<file path="src/rtl/divider_pkg.sv">
// Shared definitions for the sequential restoring divider: FSM encoding and
// the width helper for the iteration counter.
package divider_pkg;

  typedef enum logic [2:0] {
    IDLE  = 3'd0,
    LOAD  = 3'd1,
    SHIFT = 3'd2,
    SUB   = 3'd3,
    DONE  = 3'd4
  } state_t;

  // The counter must be able to hold WIDTH itself, not just WIDTH-1.
  function automatic int count_width(input int width);
    return $clog2(width + 1);
  endfunction

endpackage

</file>
<file path="src/rtl/divider_controller.sv">
// Control FSM for the divider: sequences LOAD, WIDTH SHIFT/SUB pairs and DONE,
// and owns the iteration counter.
module divider_controller
  import divider_pkg::*;
#(
  parameter int WIDTH = 8
) (
  input  logic clk,
  input  logic clr,
  input  logic start,
  input  logic divisor_zero,
  output logic ld,
  output logic shift,
  output logic sub_en,
  output logic done,
  output logic busy,
  output logic last
);

  localparam int CW = count_width(WIDTH);

  state_t         state;
  state_t         next_state;
  logic [CW-1:0]  count;

  always_ff @(posedge clk or posedge clr) begin
    if (clr) begin
      state <= IDLE;
    end else begin
      state <= next_state;
    end
  end

  always_ff @(posedge clk or posedge clr) begin
    if (clr) begin
      count <= '0;
    end else if (ld) begin
      count <= CW'(WIDTH);
    end else if (sub_en) begin
      count <= count - CW'(1);
    end
  end

  assign last = (count == CW'(1));

  // Moore decode: every control output depends on the present state only.
  always_comb begin
    next_state = state;
    ld         = 1'b0;
    shift      = 1'b0;
    sub_en     = 1'b0;
    done       = 1'b0;
    busy       = 1'b0;
    case (state)
      IDLE: begin
        if (start) next_state = LOAD;
      end
      LOAD: begin
        ld         = 1'b1;
        busy       = 1'b1;
        next_state = divisor_zero ? DONE : SHIFT;
      end
      SHIFT: begin
        shift      = 1'b1;
        busy       = 1'b1;
        next_state = SUB;
      end
      SUB: begin
        sub_en     = 1'b1;
        busy       = 1'b1;
        next_state = last ? DONE : SHIFT;
      end
      DONE: begin
        done       = 1'b1;
        busy       = 1'b1;
        next_state = IDLE;
      end
      default: begin
        next_state = IDLE;
      end
    endcase
  end

endmodule

</file>
<file path="src/rtl/seq_divider.sv">
// Sequential restoring shift-subtract unsigned divider: datapath registers
// plus the controller instance; one quotient bit per SHIFT/SUB pair.
module seq_divider
  import divider_pkg::*;
#(
  parameter int WIDTH = 8
) (
  input  logic             clk,
  input  logic             clr,
  input  logic             start,
  input  logic [WIDTH-1:0] dividend,
  input  logic [WIDTH-1:0] divisor,
  output logic [WIDTH-1:0] quotient,
  output logic [WIDTH-1:0] remainder,
  output logic             busy,
  output logic             done,
  output logic             div_by_zero
);

  logic [WIDTH:0]   r_reg;
  logic [WIDTH-1:0] q_reg;
  logic [WIDTH-1:0] d_reg;

  logic             ld;
  logic             shift;
  logic             sub_en;
  logic             last;
  logic             r_ge_d;
  logic [WIDTH:0]   r_next;
  logic [WIDTH-1:0] q_next;

  divider_controller #(.WIDTH(WIDTH)) u_ctrl (
    .clk          (clk),
    .clr          (clr),
    .start        (start),
    .divisor_zero (divisor == '0),
    .ld           (ld),
    .shift        (shift),
    .sub_en       (sub_en),
    .done         (done),
    .busy         (busy),
    .last         (last)
  );

  // R is one bit wider than D so the shifted partial remainder never overflows.
  assign r_ge_d = (r_reg >= {1'b0, d_reg});
  assign r_next = r_ge_d ? (r_reg - {1'b0, d_reg}) : r_reg;
  assign q_next = {q_reg[WIDTH-1:1], r_ge_d};

  always_ff @(posedge clk or posedge clr) begin
    if (clr) begin
      r_reg       <= '0;
      q_reg       <= '0;
      d_reg       <= '0;
      quotient    <= '0;
      remainder   <= '0;
      div_by_zero <= 1'b0;
    end else begin
      if (ld) begin
        d_reg       <= divisor;
        q_reg       <= dividend;
        r_reg       <= '0;
        div_by_zero <= (divisor == '0);
        // Divide by zero skips the iterations, so the result is published here.
        if (divisor == '0) begin
          quotient  <= '1;
          remainder <= dividend;
        end
      end
      if (shift) begin
        r_reg <= {r_reg[WIDTH-1:0], q_reg[WIDTH-1]};
        q_reg <= {q_reg[WIDTH-2:0], 1'b0};
      end
      if (sub_en) begin
        r_reg <= r_next;
        q_reg <= q_next;
        // Outputs only ever see the final values, on the transition into DONE.
        if (last) begin
          quotient  <= q_next;
          remainder <= r_next[WIDTH-1:0];
        end
      end
    end
  end

endmodule
</file>
<file path="config.mk">
export PLATFORM = ihp-sg13g2
export DESIGN_NAME = seq_divider
export DESIGN_NICKNAME = d
export VERILOG_FILES = /design/src/rtl/divider_pkg.sv /design/src/rtl/divider_controller.sv /design/src/rtl/seq_divider.sv
export SDC_FILE = /design/constraint.sdc
export NUM_CORES = 1
export LEC_CHECK = 0
export ABC_CLOCK_PERIOD_IN_PS = 1530
export BUFFER_PORTS_ARGS = -buffer_cell sg13g2_buf_2
export CELL_PAD_IN_SITES_DETAIL_PLACEMENT = 0
export CELL_PAD_IN_SITES_GLOBAL_PLACEMENT = 1
export CORE_ASPECT_RATIO = 1.1
export CORE_UTILIZATION = 40
export DETAILED_ROUTE_END_ITERATION = 10
export GPL_ROUTABILITY_DRIVEN = 0
export PLACE_DENSITY = 0.83
export SETUP_SLACK_MARGIN = 0.02
export SLEW_MARGIN = 10
export SYNTH_ARGS = -nofsm -noshare
export SYNTH_HDL_FRONTEND = slang
export SYNTH_SLANG_ARGS = --single-unit
</file>
<file path="constraint.sdc">
create_clock -name clk -period 1.53 [get_ports clk]
set_input_delay 0.0765 -clock clk [delete_from_list [all_inputs] [get_ports clk]]
set_output_delay 0.0765 -clock clk [all_outputs]
set_load 0.01 [all_outputs]
</file>
==> flow_summary.yaml <==
outcome:
  status: "complete, but fails checks"
  failed_checks: "setup timing"
timing:
  drv_slew: 0
  max_freq_mhz: 651.2
  max_slew_margin: 0.8570
  timing.final.hold_violations: 0
  finalSetupViolations: 1
  finalCritPeriodShare: 1.004
  fin_crit_ns: 1.536
  rsz0062_at_grt: "true"
  setup_ws_ns: -0.005709
  fin_skew_ns: 0.004432
  setup_tns_ns: -0.005709
  tightest_slew_ns: 0.3587
  fanout_violations: 0
place:
  hpwlAfterDp_um: 8107
  place_area_um2: 5532
  port_buffers: 37
  dp_cells: 386
  post-place-ws_ns: 0.002960
drt:
  drt_wl_total_um: 10350
  drtPass1Iterations: 4
  metal3WireLength_um: 4691
  drtIter0Drc: 132
  via_count: 2575
  wl_metal4_um: 347
  drc: 0
  via_per_inst: 6.250
  antenna_left: 0
  wl_per_cell_um: 25.13
  metal2_length_um: 5314
worst_hold_path:
  min_path_type: "input port to register"
power_and_ir_drop:
  clkPwrFrac: 0.094
  leakagePower_nw: 404.1
  vdd_drop_max_uv: 8490
  pwr-share-seq: 0.500
  pwr-share-comb: 0.406
  power.density_nw_per_um2: 935.0
  p_switching_mw: 1.807
  p_int_mw: 3.699
  swShare: 0.3282
cells_and_area:
  fin_util: 0.4941
  largest_reg_flops: 9
  drive_gt1_frac: 0.1820
  area_growth_pct: 19.87
  final_cells: 412
  n_antenna_cell: 0
  layout.nets: 426
  fin_area_um2: 5890
setup_path:
  cp-start-kind: "register"
  cp_data_required_time_ns: 1.63
  worstSetupPathType: "register to register"
  end_kind: "register"
  crit_arrival_ns: 1.63
  worstPathMaxFanout: 5
logic_synthesis:
  syn_avg_cell_area_um2: 15.40
  synthTopCellsByArea: "dfrbpq_1, o21ai_1, a22oi_1"
  ys_seq_area_frac: 0.4887
  synth_compound_area_frac: 0.2014
  synth_comb_area_leader: "compound AO/OA/AOI/OAI gates"
  synth_cell_types: 28
  synth_top_area_cell: "dfrbpq_1"
  synth_flop_cell: "dfrbpq_1"
  netlist_area_um2: 4913
  synth_most_common_cell: "o21ai_1"
  synth_top_area_share: 0.4887
  muxShareOfSynthArea: 0.02586
  synth_cells: 319
  synth_common_cells: "o21ai_1, dfrbpq_1, a22oi_1, inv_1, nand2_1"
  ys_ff_latch: 49
  synth_nets: 338
  synthSimpleGateAreaFrac: 0.1766
  yosys_warnings: 1
  synth-xor-area-share: 0.05023
die:
  start_util: 0.4122
  core-area_um2: 11920
  fp.dieW_um: 140.7
  floorplan.rows: 30
  die_area_um2: 21280
  die_h_um: 151.2
  tap_cells: 0
  io_pins: 38
job:
  max_cap_violations: 0
clock_network:
  cts_tree: "done"
  cts_buffers: 9
  cts_max_level: 3
  max-clock-path-buffers: 2
  clock-sinks: 49
  clock_latency_ns: 0.23
  clockRootBuffer: "buf_4"
  clkTransAtPathRegs_ns: 0.05
global_routing:
  overflow: 0
  grtUsageTotal: 0.06841
  grt_pass1_wl_um: 16620
  grt_max_degree: 9
  antenna_found_initial: 0
  grt_pass1_vias: 2593
## repair_timing
item                       4_1_cts  5_1_grt
setup endpoints to repair        5       18
pin swaps                        9       13
hold buffers                     2        0
hold endpoints to repair         2        0
setup buffers                    5        3
gates resized for setup          1       15
## cells in the final DEF, fill, tap and decap left out, types with 6 or more instances in the layout
cell type	synthesis	layout
buf_2	0	44
nand3_1	6	6
mux2_1	7	7
a21oi_1	9	7
buf_1	15	41
or2_1	6	6
nand2_1	25	21
inv_1	29	36
a22oi_1	29	29
nand2b_1	8	8
nor3_1	9	8
xnor2_1	14	14
buf_8	0	6
o21ai_1	55	55
nor2_1	24	21
buf_4	1	9
dfrbpq_1	49	46
## per-layer routing
layer / GRT usage / share of wire / up-vias
Metal5: 0 / 0 / -
Metal3: 0.1112 / 0.45 / 57
Metal1: - / - / 1332
Metal4: 0.0008496 / 0.034 / 0
Metal2: 0.1672 / 0.51 / 1186
## worst max-delay path: stages (launching register included)
cell	delay (ns)
dfrbpq_2	0.19
nand2b_1	0.10
a221oi_1	0.13
inv_1	0.06
a221oi_1	0.14
buf_2	0.14
nor3_2	0.05
or3_1	0.20
or2_1	0.14
xnor2_1	0.12
o21ai_1	0.12
## final timing paths
path | slack (ns) | depth (start not counted) | to | start
min in group asynchronous | 0.25 | 2 | remainder[0] | clr
setup / recovery | -0.006 | 10 | remainder[2] | d_reg[1]
max in group asynchronous | 0.89 | 4 | quotient[2] | clr
hold / removal | 0.04 | 2 | d_reg[6] | divisor[6]
hold reg to reg | 0.30 | 2 | q_reg[7] | q_reg[7]
setup reg to reg | -0.006 | 10 | remainder[2] | d_reg[1]
## stage by stage
stage	hold WS [ns]	power, mW
3_3_place_gp	0.2434	4.775
6_report	0.04254	5.507
4_1_cts	0.02347	5.382
3_5_place_dp	0.2487	4.829
2_1_floorplan	0.1721	4.106
5_1_grt	0.01276	5.869
## final cells by class
class	instances	area, um2
fillers	716	6031
flip-flops and latches	49	2406
multi-input cells	225	2286
repair buffers	93	870.9
inverters	29	157.9
clock buffers	9	130.6
clock inverters	7	38.10
## power groups by stage
stage	sequential, mW	combinational (mW)	clock [mW]
CTS	2.75	2.09	0.536
global placement	2.76	2.01	0
finish	2.76	2.23	0.518
detailed placement	2.78	2.05	0
floorplan	2.76	1.35	0
global route	2.81	2.48	0.581
## kinds of logic (layout without fill, tap and decap cells)
family,count (synthesis),after routing
buffers and inverters,45,138
XOR/XNOR,17,17
flip-flops,49,49
multiplexers,7,7
AO/OA/AOI/OAI,100,100
AND/OR/NAND/NOR,101,101
No activity file was read; power rests on OpenSTA's default activity.
